## config.mk

```make
export PLATFORM = ihp-sg13g2
export DESIGN_NAME = spike_accumulator
export DESIGN_NICKNAME = d
export VERILOG_FILES = /design/src/rtl/conf_pkg.sv /design/src/rtl/spike_term.sv /design/src/rtl/spike_accumulator.sv
export SDC_FILE = /design/constraint.sdc
export NUM_CORES = 1
export LEC_CHECK = 0
export ABC_AREA = 1
export BUFFER_PORTS_ARGS = -buffer_cell sg13g2_buf_2
export CAP_MARGIN = 20
export CORE_MARGIN = 25
export CORE_UTILIZATION = 62
export CTS_CLUSTER_DIAMETER = 50
export DETAILED_ROUTE_END_ITERATION = 8
export PLACE_DENSITY_LB_ADDON = 0.08
export SETUP_SLACK_MARGIN = 0.4
export SKIP_CTS_REPAIR_TIMING = 1
export SLEW_MARGIN = 25
export SYNTH_ARGS = -nofsm -noshare
export SYNTH_HDL_FRONTEND = slang
export SYNTH_HIERARCHICAL = 1
export SYNTH_SLANG_ARGS = --single-unit
```

## constraint.sdc

```tcl
create_clock -name clk -period 4.4 [get_ports clk]
set_input_delay 0.44 -clock clk [delete_from_list [all_inputs] [get_ports clk]]
set_output_delay 0.44 -clock clk [all_outputs]
set_load 0.02 [all_outputs]
```

## src/rtl/conf_pkg.sv

```systemverilog
// Shared types for the spike localisation path (spike_accumulator -> spike_locator).
package conf_pkg;

    localparam int unsigned TIME_W     = 32;
    localparam int unsigned X_W        = 11;
    localparam int unsigned Y_W        = 11;
    localparam int unsigned A_W        = 8;
    localparam int unsigned PROD_W     = X_W + A_W;
    localparam int unsigned X_ACC_W    = 28;
    localparam int unsigned A_ACC_W    = 25;
    localparam int unsigned ACC_MAX_CH = 512;

    typedef logic [TIME_W-1:0]  time_t;
    typedef logic [X_W-1:0]     x_t;
    typedef logic [Y_W-1:0]     y_t;
    typedef logic [A_W-1:0]     a_t;
    typedef logic [PROD_W-1:0]  prod_t;
    typedef logic [X_ACC_W-1:0] x_acc_t;
    typedef logic [A_ACC_W-1:0] a_acc_t;

    typedef enum logic {
        ST_ACCUM = 1'b0,
        ST_FLUSH = 1'b1
    } acc_state_e;

endpackage

```

## src/rtl/spike_term.sv

```systemverilog
// Per-beat weighting term: amplitude thresholding and the coordinate products.
module spike_term
    import conf_pkg::*;
#(
    parameter int unsigned A_MIN = 0
) (
    input  x_t    i_x,
    input  y_t    i_y,
    input  a_t    i_a,
    output prod_t o_wx,
    output prod_t o_wy,
    output a_t    o_w
);

    logic w_pass;

    // A zero threshold passes every amplitude; elaborating it away avoids an always-true compare.
    if (A_MIN == 0) begin : g_no_thr
        assign w_pass = 1'b1;
    end else begin : g_thr
        assign w_pass = (32'(i_a) >= A_MIN);
    end

    assign o_w  = w_pass ? i_a : '0;
    assign o_wx = PROD_W'(i_x) * PROD_W'(o_w);
    assign o_wy = PROD_W'(i_y) * PROD_W'(o_w);

endmodule

```

## src/rtl/spike_accumulator.sv

```systemverilog
// Accumulates amplitude-weighted coordinate sums per event and emits one sum record per event.
module spike_accumulator
    import conf_pkg::*;
#(
    parameter int unsigned A_MIN  = 0,
    parameter int unsigned MAX_CH = ACC_MAX_CH
) (
    input  logic   clk,
    input  logic   rst,
    input  time_t  s_axis_c_time,
    input  x_t     s_axis_c_tx,
    input  y_t     s_axis_c_ty,
    input  a_t     s_axis_c_ta,
    input  logic   s_axis_c_tvalid,
    output logic   s_axis_c_tready,
    input  logic   s_axis_c_tlast,
    input  logic   s_axis_c_tuser,
    output time_t  m_axis_a_time,
    output x_acc_t m_axis_a_tx,
    output x_acc_t m_axis_a_ty,
    output a_acc_t m_axis_a_ta,
    output logic   m_axis_a_tvalid,
    input  logic   m_axis_a_tready,
    output logic   m_axis_a_tlast
);

    if (MAX_CH > ACC_MAX_CH) begin : g_max_ch_check
        $error("spike_accumulator: MAX_CH exceeds the exact-accumulation limit");
    end

    acc_state_e r_state, w_state_nxt;

    x_acc_t r_acc_x, r_acc_y;
    a_acc_t r_acc_a;
    time_t  r_time;
    logic   r_first;
    logic   r_user;
    logic   r_pend_last;

    time_t  r_out_time;
    x_acc_t r_out_x, r_out_y;
    a_acc_t r_out_a;
    logic   r_out_valid, r_out_last;

    prod_t  w_wx, w_wy;
    a_t     w_w;
    x_acc_t w_sum_x, w_sum_y;
    a_acc_t w_sum_a;
    logic   w_beat, w_slot_free, w_tready;
    logic   w_add, w_clear, w_load, w_drop;
    time_t  w_ev_time, w_ld_time;
    x_acc_t w_ld_x, w_ld_y;
    a_acc_t w_ld_a;
    logic   w_ld_user;

    spike_term #(.A_MIN(A_MIN)) u_term (
        .i_x  (s_axis_c_tx),
        .i_y  (s_axis_c_ty),
        .i_a  (s_axis_c_ta),
        .o_wx (w_wx),
        .o_wy (w_wy),
        .o_w  (w_w)
    );

    assign s_axis_c_tready = w_tready & ~rst;
    assign w_beat          = s_axis_c_tvalid & s_axis_c_tready;
    assign w_slot_free     = ~r_out_valid | m_axis_a_tready;

    assign w_sum_x = r_acc_x + {{(X_ACC_W-PROD_W){1'b0}}, w_wx};
    assign w_sum_y = r_acc_y + {{(X_ACC_W-PROD_W){1'b0}}, w_wy};
    assign w_sum_a = r_acc_a + {{(A_ACC_W-A_W){1'b0}}, w_w};

    // A single-beat event has its timestamp only on the bus, not yet in r_time.
    assign w_ev_time = r_first ? s_axis_c_time : r_time;

    // FLUSH drains the stored event; ACCUM loads the event closing on this beat.
    assign w_ld_time = (r_state == ST_FLUSH) ? r_time  : w_ev_time;
    assign w_ld_x    = (r_state == ST_FLUSH) ? r_acc_x : w_sum_x;
    assign w_ld_y    = (r_state == ST_FLUSH) ? r_acc_y : w_sum_y;
    assign w_ld_a    = (r_state == ST_FLUSH) ? r_acc_a : w_sum_a;
    assign w_ld_user = (r_state == ST_FLUSH) ? r_user  : s_axis_c_tuser;

    always_ff @(posedge clk) begin
        if (rst) begin
            r_state <= ST_ACCUM;
        end else begin
            r_state <= w_state_nxt;
        end
    end

    always_comb begin
        w_state_nxt = r_state;
        w_tready    = 1'b0;
        w_add       = 1'b0;
        w_clear     = 1'b0;
        w_load      = 1'b0;
        w_drop      = 1'b0;
        unique case (r_state)
            ST_ACCUM: begin
                w_tready = 1'b1;
                if (s_axis_c_tvalid && !rst) begin
                    if (!s_axis_c_tlast) begin
                        w_add = 1'b1;
                    end else if (w_slot_free) begin
                        w_clear = 1'b1;
                        w_load  = (w_sum_a != '0);
                        w_drop  = (w_sum_a == '0);
                    end else begin
                        w_add       = 1'b1;
                        w_state_nxt = ST_FLUSH;
                    end
                end
            end
            ST_FLUSH: begin
                if (w_slot_free) begin
                    w_clear     = 1'b1;
                    w_load      = (r_acc_a != '0);
                    w_drop      = (r_acc_a == '0);
                    w_state_nxt = ST_ACCUM;
                end
            end
            default: w_state_nxt = ST_ACCUM;
        endcase
    end

    always_ff @(posedge clk) begin
        if (rst) begin
            r_acc_x     <= '0;
            r_acc_y     <= '0;
            r_acc_a     <= '0;
            r_time      <= '0;
            r_first     <= 1'b1;
            r_user      <= 1'b0;
            r_pend_last <= 1'b0;
            r_out_time  <= '0;
            r_out_x     <= '0;
            r_out_y     <= '0;
            r_out_a     <= '0;
            r_out_valid <= 1'b0;
            r_out_last  <= 1'b0;
        end else begin
            if (w_clear) begin
                r_acc_x <= '0;
                r_acc_y <= '0;
                r_acc_a <= '0;
            end else if (w_add) begin
                r_acc_x <= w_sum_x;
                r_acc_y <= w_sum_y;
                r_acc_a <= w_sum_a;
            end
            if (w_beat) begin
                r_first <= s_axis_c_tlast;
                if (r_first) begin
                    r_time <= s_axis_c_time;
                end
                if (s_axis_c_tlast) begin
                    r_user <= s_axis_c_tuser;
                end
            end
            if (w_load) begin
                r_out_time  <= w_ld_time;
                r_out_x     <= w_ld_x;
                r_out_y     <= w_ld_y;
                r_out_a     <= w_ld_a;
                r_out_last  <= w_ld_user | r_pend_last;
                r_out_valid <= 1'b1;
                r_pend_last <= 1'b0;
            end else begin
                if (m_axis_a_tready) begin
                    r_out_valid <= 1'b0;
                end
                if (w_drop && w_ld_user) begin
                    r_pend_last <= 1'b1;
                end
            end
        end
    end

    assign m_axis_a_time   = r_out_time;
    assign m_axis_a_tx     = r_out_x;
    assign m_axis_a_ty     = r_out_y;
    assign m_axis_a_ta     = r_out_a;
    assign m_axis_a_tvalid = r_out_valid;
    assign m_axis_a_tlast  = r_out_last;

endmodule

```

### Yosys cells after proc, flatten, opt, wreduce, memory -nomap -nowiden

Cells that the tools add are included.

| storage, ports and cells | value |
|---|---|
| flip-flop bits (word level) | 232 |
| bits in latches | 0 |
| bits in writable memories | 0 |
| memory bits (read-only) | 0 |
| input port bits | 68 |
| logic and storage cells | 67 |
| memories | 0 |

| operators by class | value |
|---|---|
| $add $sub $neg | 3 |
| multipliers | 2 |
| div/mod/pow operators | 0 |
| order comparisons | 0 |
| equality and inequality tests | 0 |
| shift-type cells | 0 |
| muxes and demuxes | 30 |
| bitwise logic cells | 7 |
| reduce and logical (&&, ||, !) cells | 11 |

Operators with widths:

| kind | number |
|---|---|
| 32-bit two-way mux | 2 |
| 28-bit by 19-bit adder with 28-bit output | 2 |
| 28-bit two-way mux | 2 |
| 25-bit logical NOT | 2 |
| 25-bit nonzero test | 2 |
| 11-bit by 8-bit multiplier with 19-bit output | 2 |
| 25-bit by 8-bit adder with 25-bit output | 1 |
| 25-bit two-way mux | 1 |
| 1-bit two-way mux | 21 |
| 1-bit case mux with 2 select lines | 4 |
| 2-bit OR reduction | 2 |
| 1-bit inverter | 3 |
| 1-bit AND | 2 |
| 1-bit logical AND | 2 |
| 1-bit bitwise OR | 2 |
| 2-bit AND reduction | 1 |
| 2-bit nonzero test | 1 |
| 1-bit logical NOT | 1 |

### Longest topological paths before layout

Gate-level depths: netlist of the first run.

| depth | value |
|---|---|
| depth in word-level cells | 7 |
| depth in mapped cells | 49 |
| depth with buffers taken out | 48 |

### Modules after synthesis

The synthesis of the first run kept the hierarchy.

By module, submodules not included:

| module | instances | cells an instance | area each (µm²) |
|---|---|---|---|
| spike_accumulator | 1 | 1878 | 25327.2 |
| spike_term | 1 | 1200 | 11381.4 |

### Worst setup path after synthesis of the first run

Ideal clock, no wire load.

| timing path | value |
|---|---|
| path kind | in2reg |
| start point | in s_axis_c_ty[1] |
| end point | reg r_out_y[25], in the netlist m_axis_a_ty[25] |
| arrival time | 3.419 ns |
| data required time | 4.277 ns |
| setup slack | 0.858 ns |
| stages on the path | 36 |
| path buffers | 1 |
| cell sequence | buf_8 > nand2_1 > xnor2_1 > nor2_2 > a21oi_2 > xnor2_1 > xnor2_1 > xnor2_1 > xor2_1 > xor2_1 > nand2_2 > nand2_2 > inv_2 > nand2_2 > nor2b_2 > nand3_1 > nand2_2 > nand3_1 > nand2_2 > nand3_1 > nand2_2 > nand3_1 > nor2b_1 > nand2_1 > nand2_1 > nor2_1 > nand2_1 > nand2_1 > nand2_1 > nand2_1 > nand3_1 > nor2_1 > nand2_1 > nand2b_1 > nand3_1 > a21oi_1 |

| between the ends | value |
|---|---|
| cells in the longest elaborated chain, start to end | 3 |

RTL lines:

| what | RTL line | RTL |
|---|---|---|
| start, declared | spike_accumulator.sv:12 | `input y_t s_axis_c_ty,` |
| 11-bit by 8-bit multiplier with 19-bit output | spike_term.sv:26 | `assign o_wy = PROD_W'(i_y) * PROD_W'(o_w);` |
| via w_wy[16] | spike_accumulator.sv:45 | `prod_t w_wx, w_wy;` |
| 28-bit by 19-bit adder with 28-bit output | spike_accumulator.sv:70 | `assign w_sum_y = r_acc_y + {{(X_ACC_W-PROD_W){1'b0}}, w_wy};` |
| 28-bit two-way mux | spike_accumulator.sv:79 | `assign w_ld_y = (r_state == ST_FLUSH) ? r_acc_y : w_sum_y;` |
| end signal, assigned | spike_accumulator.sv:163 | `r_out_y <= w_ld_y;` |
| end, declared | spike_accumulator.sv:41 | `x_acc_t r_out_x, r_out_y;` |

The timed path passes the listed nets, and every way through them passes these cells.
A chain may end at the register's enable or synchronous reset.

### Worst setup path in the final report of the first run

| timing path | value |
|---|---|
| start point | in s_axis_c_ty[1] |
| end point | reg r_acc_y[26] |

| between the ends | value |
|---|---|
| cells in the longest elaborated chain, start to end | 2 |

RTL lines:

| what | RTL line | RTL |
|---|---|---|
| 11-bit by 8-bit multiplier with 19-bit output | spike_term.sv:26 |  |
| via w_wy[10] | spike_accumulator.sv:45 |  |
| 28-bit by 19-bit adder with 28-bit output | spike_accumulator.sv:70 |  |
| end signal, assigned | spike_accumulator.sv:148 | `r_acc_y <= w_sum_y;` |
| end, declared | spike_accumulator.sv:33 | `x_acc_t r_acc_x, r_acc_y;` |

The timed path passes the listed nets, and every way through them passes these cells.

==> summary.md, run 1 <==
| Metric | Value |
|---|---|
| Status | complete, no violations |
| Worst EP required | between 4 and 5 ns |
| Clock latency on the worst-skew pair | about 0.30 ns |
| Worst min-delay path class | reg2reg |
| Tightest Pin Transition | 0.4115 ns |
| Vias in the first global route | 19,476 |
| DRT Wirelength | around 74,000 um |
| Largest net degree at the start of global routing | 9 |
| PD cells | slightly above 200 nW/um2 |
| Yosys top cell by area | dfrbpq_1 |
| CP bufs+invs | 4 |
| Max Cap Viol | 0 |
| Gate Count Post-Synth | 3,078 |
| #FFs+latches synth | 232 |
| DR vias/cell | 5.591 |
| Worst Hold Path Cells | 2 |
| Internal power | slightly below 0.006 W |
| Clk_skew | 0.006920 ns |
| Reg2Reg Capture Point | m_axis_a_tx[22] |
| DRT Pass-1 Iters | 5 |
| Net Sw Frac | between 30% and 40% |
| Critical-path maximum fanout | 8 |
| Initial antenna violation count | 0 |
| Synth Warn # | 4 |
| Fin. max-slew vios | 0 |
| GR Overflow Total | 0 |
| Total Nets Final | around 3,700 |
| Fill cells | roughly 2,900 |
| Io pins | ~180 |
| Post-route ant nets | 0 |
| Core area | just under 60,000 um2 |
| WHS Endpoint | r_user |
| DR DRC count | 0 |
| Final GP Congestion | approximately 0.54 |
| Hold Crit Start | r_user |
| Critical path's largest stage delay | ~0.21 ns |
| Top_reg_cell synth | dfrbpq_1 |
| Ant. Diodes | 0 |
| Slew headroom | a little over four fifths |
| Top-area cell type share of the netlist area | around 31% |
| CTS H-Tree Depth | 3 |
| CTS tree | built |
| Mapped cell area | 36,710 um2 |
| DR vias | 20,251 |
| Iteration-0 DRC Markers | roughly 1,200 |
| RSZ-0062 raised after global routing | false |
| Arrival @ worst endpoint | slightly below 4 ns |
| Hold Violations, Final | 0 |
| Critical Path Sink Type | flop |
| Post-synthesis sequential area ratio | a little under a third |
| Max VDD drop | between 8 and 9 mV |
| Root buf cell | buf_8 |
| Layout cell share with drive strength beyond 1 | 11.51% |
| Largest cells by area after synthesis | dfrbpq_1, nand2_1, a21oi_1 |
| Placed inst area | 39,440 um2 |
| FF-to-FF Start | r_acc_a[2] |
| Die Ht | approximately 290 um |
| Clk slew on worst S/H paths | ~0.03 ns |
| Final period util | 85.04% |
| Max-fanout violation count | 0 |
| IO Port Bufs | approximately 180 |
| Setup tns final | 0 ns |
| Sink Count | between 200 and 250 |
| Leakage dissipation | between 1000 and 1500 nW |
| Switch Pwr | ~0.0026 W |
| GR Util All Layers | 10.90% |
| Num CTS Buffers | 43 |
| R2R cell count | 24 |
| Post-route minimum period | approximately 3.7 ns |
| Area growth syn-to-layout | 15.42% |
| DP Wirelength | slightly below 60,000 um |
| Avg Inst Size Synth | around 12 um2 |
| WS Path Type | in2reg |
| Design Area, Final | 42,370 um2 |
| Sequential share of power | a little over a third |
| R2R Setup Slk | between 0.8 and 0.9 ns |
| Initial core utilization | between 60% and 70% |
| Top Family by Delay on Critical Path | simple AND/OR/NAND/NOR gates |
| CP most frequent cell | nand2_1 |
| Gate power share | 37.1% |
| # Taps | 0 |
| WL per Instance | between 20 and 25 um |
| Worst Setup Start Kind | input pin |
| Fmax | around 0.27 GHz |
| CP max-delay cell | o21ai_1 |
| Setup violators final | 0 |
| Clock Power Share | around 27% |
| Synth unique cells | 34 |
| CTS max path bufs | 3 |
| Global-route wire length before repair | about 120,000 um |
| Cell Rows | between 60 and 70 |
| Die W | 293.3 um |
| Die Footprint | 86,040 um2 |
==> per-stage QoR <==
| stage | hold slack (ns) | utilization (%) | setup slack [ns] | cells | power, W |
|---|---|---|---|---|---|
| floorplan | 0.2656 | - | 0.8580 | 3309 | 0.005542 |
| global placement | 0.2805 | 68.19 | 0.2859 | 3513 | 0.005972 |
| detailed placement | 0.2866 | 68.19 | 0.03816 | 3513 | 0.006079 |
| CTS | 0.2922 | 72.05 | 0.3350 | 3575 | 0.008381 |
| global route | 0.3029 | 73.25 | 0.3302 | 3622 | 0.009005 |
| finish | 0.2913 | 73.25 | 0.6581 | 3622 | 0.008529 |
==> power by group through the flow <==
stage	Sequential (W)	Combinational, W	Clock [W]
floorplan	0.00310	0.00244	0
global placement	0.00309	0.00289	0
detailed placement	0.00309	0.00299	0
CTS	0.00307	0.00300	0.00231
global route	0.00308	0.00354	0.00239
finish	0.00307	0.00316	0.00230
==> final cells by class <==
type	count	area [um2]	share of cell area (%)
inverter	303	1684	3.974
multi-input combinational	2379	21880	51.64
clock buffer	55	2190	5.169
clock inverter	7	45.36	0.1071
timing repair buffer	414	3520	8.308
sequential	232	11370	26.82
tie	232	1684	3.974
==> kinds of logic after synthesis <==
| logic type | after synthesis | share of synthesized area [%] |
|---|---|---|
| buffers and inverters | 466 | 9.890 |
| and+or+nand+nor | 1567 | 34.70 |
| DFF | 232 | 30.96 |
| AOI/OAI and AO/OA | 537 | 13.55 |
| other | 1 | 0.01977 |
| xor gates and xnor gates | 275 | 10.87 |
==> placed cells by master, fill, tap and decap left out, drive strengths merged <==
cell / instances
and3: 1
nand4: 5
buf: 469
a22oi: 10
nor3: 99
a21o: 13
o21ai: 233
nor2b: 155
and2: 21
xnor2: 155
or2: 24
a21oi: 281
xor2: 120
nor2: 346
tiehi: 232
nand3b: 9
nand2: 728
dfrbpq: 232
nand3: 118
nor4: 5
nand2b: 56
inv: 310
==> sequential cells by signal, summed over array words and instances (netlist names), 25 cells and up <==
register and flops:
m_axis_a_ta 25, m_axis_a_time 32, r_acc_y 28, r_time 32
r_acc_x 28, r_acc_a 25, m_axis_a_tx 28, m_axis_a_ty 28
==> worst max path at each step <==
stage	from	endpoint	slack, ns	depth (start not counted)
after floorplan	s_axis_c_ty[1]	m_axis_a_ty[25]	0.86	36
after global placement	s_axis_c_ta[6]	m_axis_a_tx[27]	0.29	34
after detailed placement	s_axis_c_ta[6]	m_axis_a_tx[27]	0.04	34
after CTS	s_axis_c_ta[6]	m_axis_a_tx[27]	0.33	34
after global routing	s_axis_c_ta[7]	m_axis_a_tx[27]	0.33	36
final	s_axis_c_ty[1]	r_acc_y[26]	0.66	40
==> per-layer routing <==
metal	wire (um)	up-vias	track usage (%)
Metal1	-	10716	-
Metal2	39110	8937	27.65
Metal3	31020	595	16.85
Metal4	3460	3	0.2560
Metal5	24	-	0
==> cell usage after synthesis, types with 12 or more instances <==
| cell type | count |
|---|---|
| a21o_1 | 13 |
| a21oi_1 | 274 |
| and2_1 | 21 |
| buf_1 | 107 |
| buf_2 | 15 |
| buf_8 | 28 |
| dfrbpq_1 | 232 |
| inv_1 | 299 |
| nand2_1 | 659 |
| nand2_2 | 69 |
| nand2b_1 | 50 |
| nand3_1 | 118 |
| nor2_1 | 334 |
| nor2_2 | 12 |
| nor2b_1 | 154 |
| nor3_1 | 87 |
| nor3_2 | 12 |
| o21ai_1 | 233 |
| or2_1 | 24 |
| xnor2_1 | 155 |
| xor2_1 | 120 |
==> worst reg2reg max path: stages (launching register included) <==
cell	delay [ns]
dfrbpq_1	0.30
xor2_1	0.27
nand2_1	0.11
nand2_2	0.07
nand2_2	0.06
nand2_2	0.05
nand3_1	0.10
nand2_1	0.06
nand2_2	0.09
a21oi_2	0.13
nand3_1	0.18
nor3_2	0.21
nand4_1	0.27
nor2_2	0.17
nand2_2	0.08
xnor2_1	0.13
nor2_2	0.10
nand2_2	0.07
nand2_2	0.04
nand2_2	0.23
buf_1	0.23
buf_1	0.16
buf_1	0.16
o21ai_1	0.13
nor2_1	0.05
Power figures use the tool's default switching activity.
==> inputs of run 2 (changes only) <==
--- a/config.mk
+++ b/config.mk
@@ -8,10 +8,11 @@
 export ABC_AREA = 1
 export BUFFER_PORTS_ARGS = -buffer_cell sg13g2_buf_2
 export CAP_MARGIN = 20
-export CORE_MARGIN = 25
+export CORE_MARGIN = 22
 export CORE_UTILIZATION = 62
 export CTS_CLUSTER_DIAMETER = 50
 export DETAILED_ROUTE_END_ITERATION = 8
+export GPL_ROUTABILITY_DRIVEN = 0
 export PLACE_DENSITY_LB_ADDON = 0.08
 export SETUP_SLACK_MARGIN = 0.4
 export SKIP_CTS_REPAIR_TIMING = 1
==> run 2 against run 1 <==
Compared with the run above:
- flip-flop and latch count stayed put
- fmax is 3.6% lower
- sequential power hardly changed
- combinational power hardly changed
==> summary.md, run 2 (synthesis gave the netlist of run 1 again) <==
| Metric | Value |
|---|---|
| Largest net degree at the start of global routing | 9 |
| Sequential share of power | approximately 36% |
| # Taps | 0 |
| Vias in the first global route | 19,370 |
| Initial antenna violation count | 0 |
| Tightest Pin Transition | 0.4438 ns |
| Io pins | between 150 and 200 |
| Ant. Diodes | 0 |
| Max Cap Viol | 0 |
| Design Area, Final | roughly 43,000 um2 |
| Worst Setup Start Kind | input pin |
| Clk_skew | 0.01270 ns |
| Num CTS Buffers | 44 |
| Die W | 287.3 um |
| Worst EP required | 4.58 ns |
| WL per Instance | 19.87 um |
| Fmax | about 0.26 GHz |
| Die Footprint | 82,560 um2 |
| Sink Count | roughly 230 |
| Layout cell share with drive strength beyond 1 | 11.90% |
| Switch Pwr | 0.002576 W |
| CP most frequent cell | nand2_2 |
| Leakage dissipation | between 1000 and 1500 nW |
| Clk slew on worst S/H paths | about 0.020 ns |
| R2R cell count | 26 |
| CTS max path bufs | 3 |
| CTS tree | built |
| Max-fanout violation count | 0 |
| Fin. max-slew vios | 0 |
| Slew headroom | 82.30% |
| GR Util All Layers | roughly 11% |
| Most frequent cells in the layout | nand2_1, nor2_1, inv_1 |
| DR vias/cell | approximately 5.5 |
| Final period util | 88.24% |
| Worst Hold Path Cells | 2 |
| Critical-path maximum fanout | 8 |
| Net Sw Frac | between 30 and 40% |
| Setup violators final | 0 |
| Commonest non-fill, non-tap cell in the layout | nand2_1 |
| PD cells | 199.8 nW/um2 |
| Arrival @ worst endpoint | about 4 ns |
| Internal power | approximately 0.006 W |
| Post-route ant nets | 0 |
| Placed inst area | 39,450 um2 |
| Hold Violations, Final | 0 |
| DRT Wirelength | a little over 70,000 um |
| WS Path Type | in2reg |
| Post-route minimum period | 3.882 ns |
| Critical path's largest stage delay | about 0.18 ns |
| CTS H-Tree Depth | 3 |
| Root buf cell | buf_8 |
| Total Nets Final | about 3,700 |
| RSZ-0062 raised after global routing | true |
| Clock latency on the worst-skew pair | 0.31 ns |
| Core area | around 60,000 um2 |
| Die Ht | roughly 290 um |
| DR vias | 20,111 |
| IO Port Bufs | about 180 |
| DRT Pass-1 Iters | 5 |
| Clock Power Share | ~27% |
| GR Overflow Total | 0 |
| Multi-input logic area | between 20,000 and 25,000 um2 |
| Setup tns final | 0 ns |
| Max VDD drop | roughly 7 mV |
| Iteration-0 DRC Markers | 993 |
| Gate power share | a little under two fifths |
| DP Wirelength | a little under 60,000 um |
| DR DRC count | 0 |
| Area growth syn-to-layout | 16.22% |
| Global-route wire length before repair | roughly 110,000 um |
| Status | complete, no violations |
| Worst min-delay path class | reg2reg |
| CP max-delay cell | xor2_1 |
| Initial core utilization | between 60 and 70% |
| Critical Path Sink Type | flop |
| Register area | 11,370 um2 |
| Cell Rows | 64 |
| Fill cells | just under 3,000 |
run 2: layer usage:
metal   global-route usage, %  wire, um
Metal5                      0        59
Metal4                 0.2170      2769
Metal2                  28.05     39390
Metal3                  17.00     30370
run 2: worst paths after layout:
kind	start	endpoint	slack, ns
hold reg to reg	m_axis_a_time[18]	m_axis_a_time[18]	0.31
setup reg to reg	r_acc_a[0]	m_axis_a_time[27]	1.07
hold / removal	m_axis_a_time[18]	m_axis_a_time[18]	0.31
setup / recovery	s_axis_c_ta[6]	m_axis_a_tx[22]	0.52
run 2: critical path: cells and delay by family:
family                    cells  cell delay (ns)
buffers and inverters         3             0.28
xor gates and xnor gates      9             1.45
and+or+nand+nor              22             1.71
AOI/OAI and AO/OA             2             0.20
run 2: final cells by class:
cell class | count | area share (%)
timing repair buffer | 439 | 8.736
sequential | 232 | 26.64
clock buffer | 54 | 5.078
inverter | 303 | 3.964
tie | 232 | 3.947
clock inverter | 15 | 0.2552
multi-input combinational | 2379 | 51.38
run 2: through the flow:
stage               utilization (%)  hold slack [ns]  total power [W]  worst slack (ns)  cells
floorplan                         -           0.2656         0.005542            0.8580   3309
global placement              67.15           0.2802         0.005965            0.2769   3512
detailed placement            67.15           0.2945         0.006060           0.06643   3512
CTS                           71.02           0.3106         0.008356            0.3736   3581
global route                  72.61           0.3212         0.008975            0.2326   3654
finish                        72.61           0.3084         0.008523            0.5176   3654
run 2: power by group through the flow:
| stage | sequential (W) | clock (W) | combinational (W) |
|---|---|---|---|
| 6_report | 0.00307 | 0.00230 | 0.00315 |
| 4_1_cts | 0.00307 | 0.00231 | 0.00298 |
| 5_1_grt | 0.00308 | 0.00238 | 0.00351 |
| 2_1_floorplan | 0.00310 | 0 | 0.00244 |
| 3_5_place_dp | 0.00309 | 0 | 0.00297 |
| 3_3_place_gp | 0.00309 | 0 | 0.00288 |
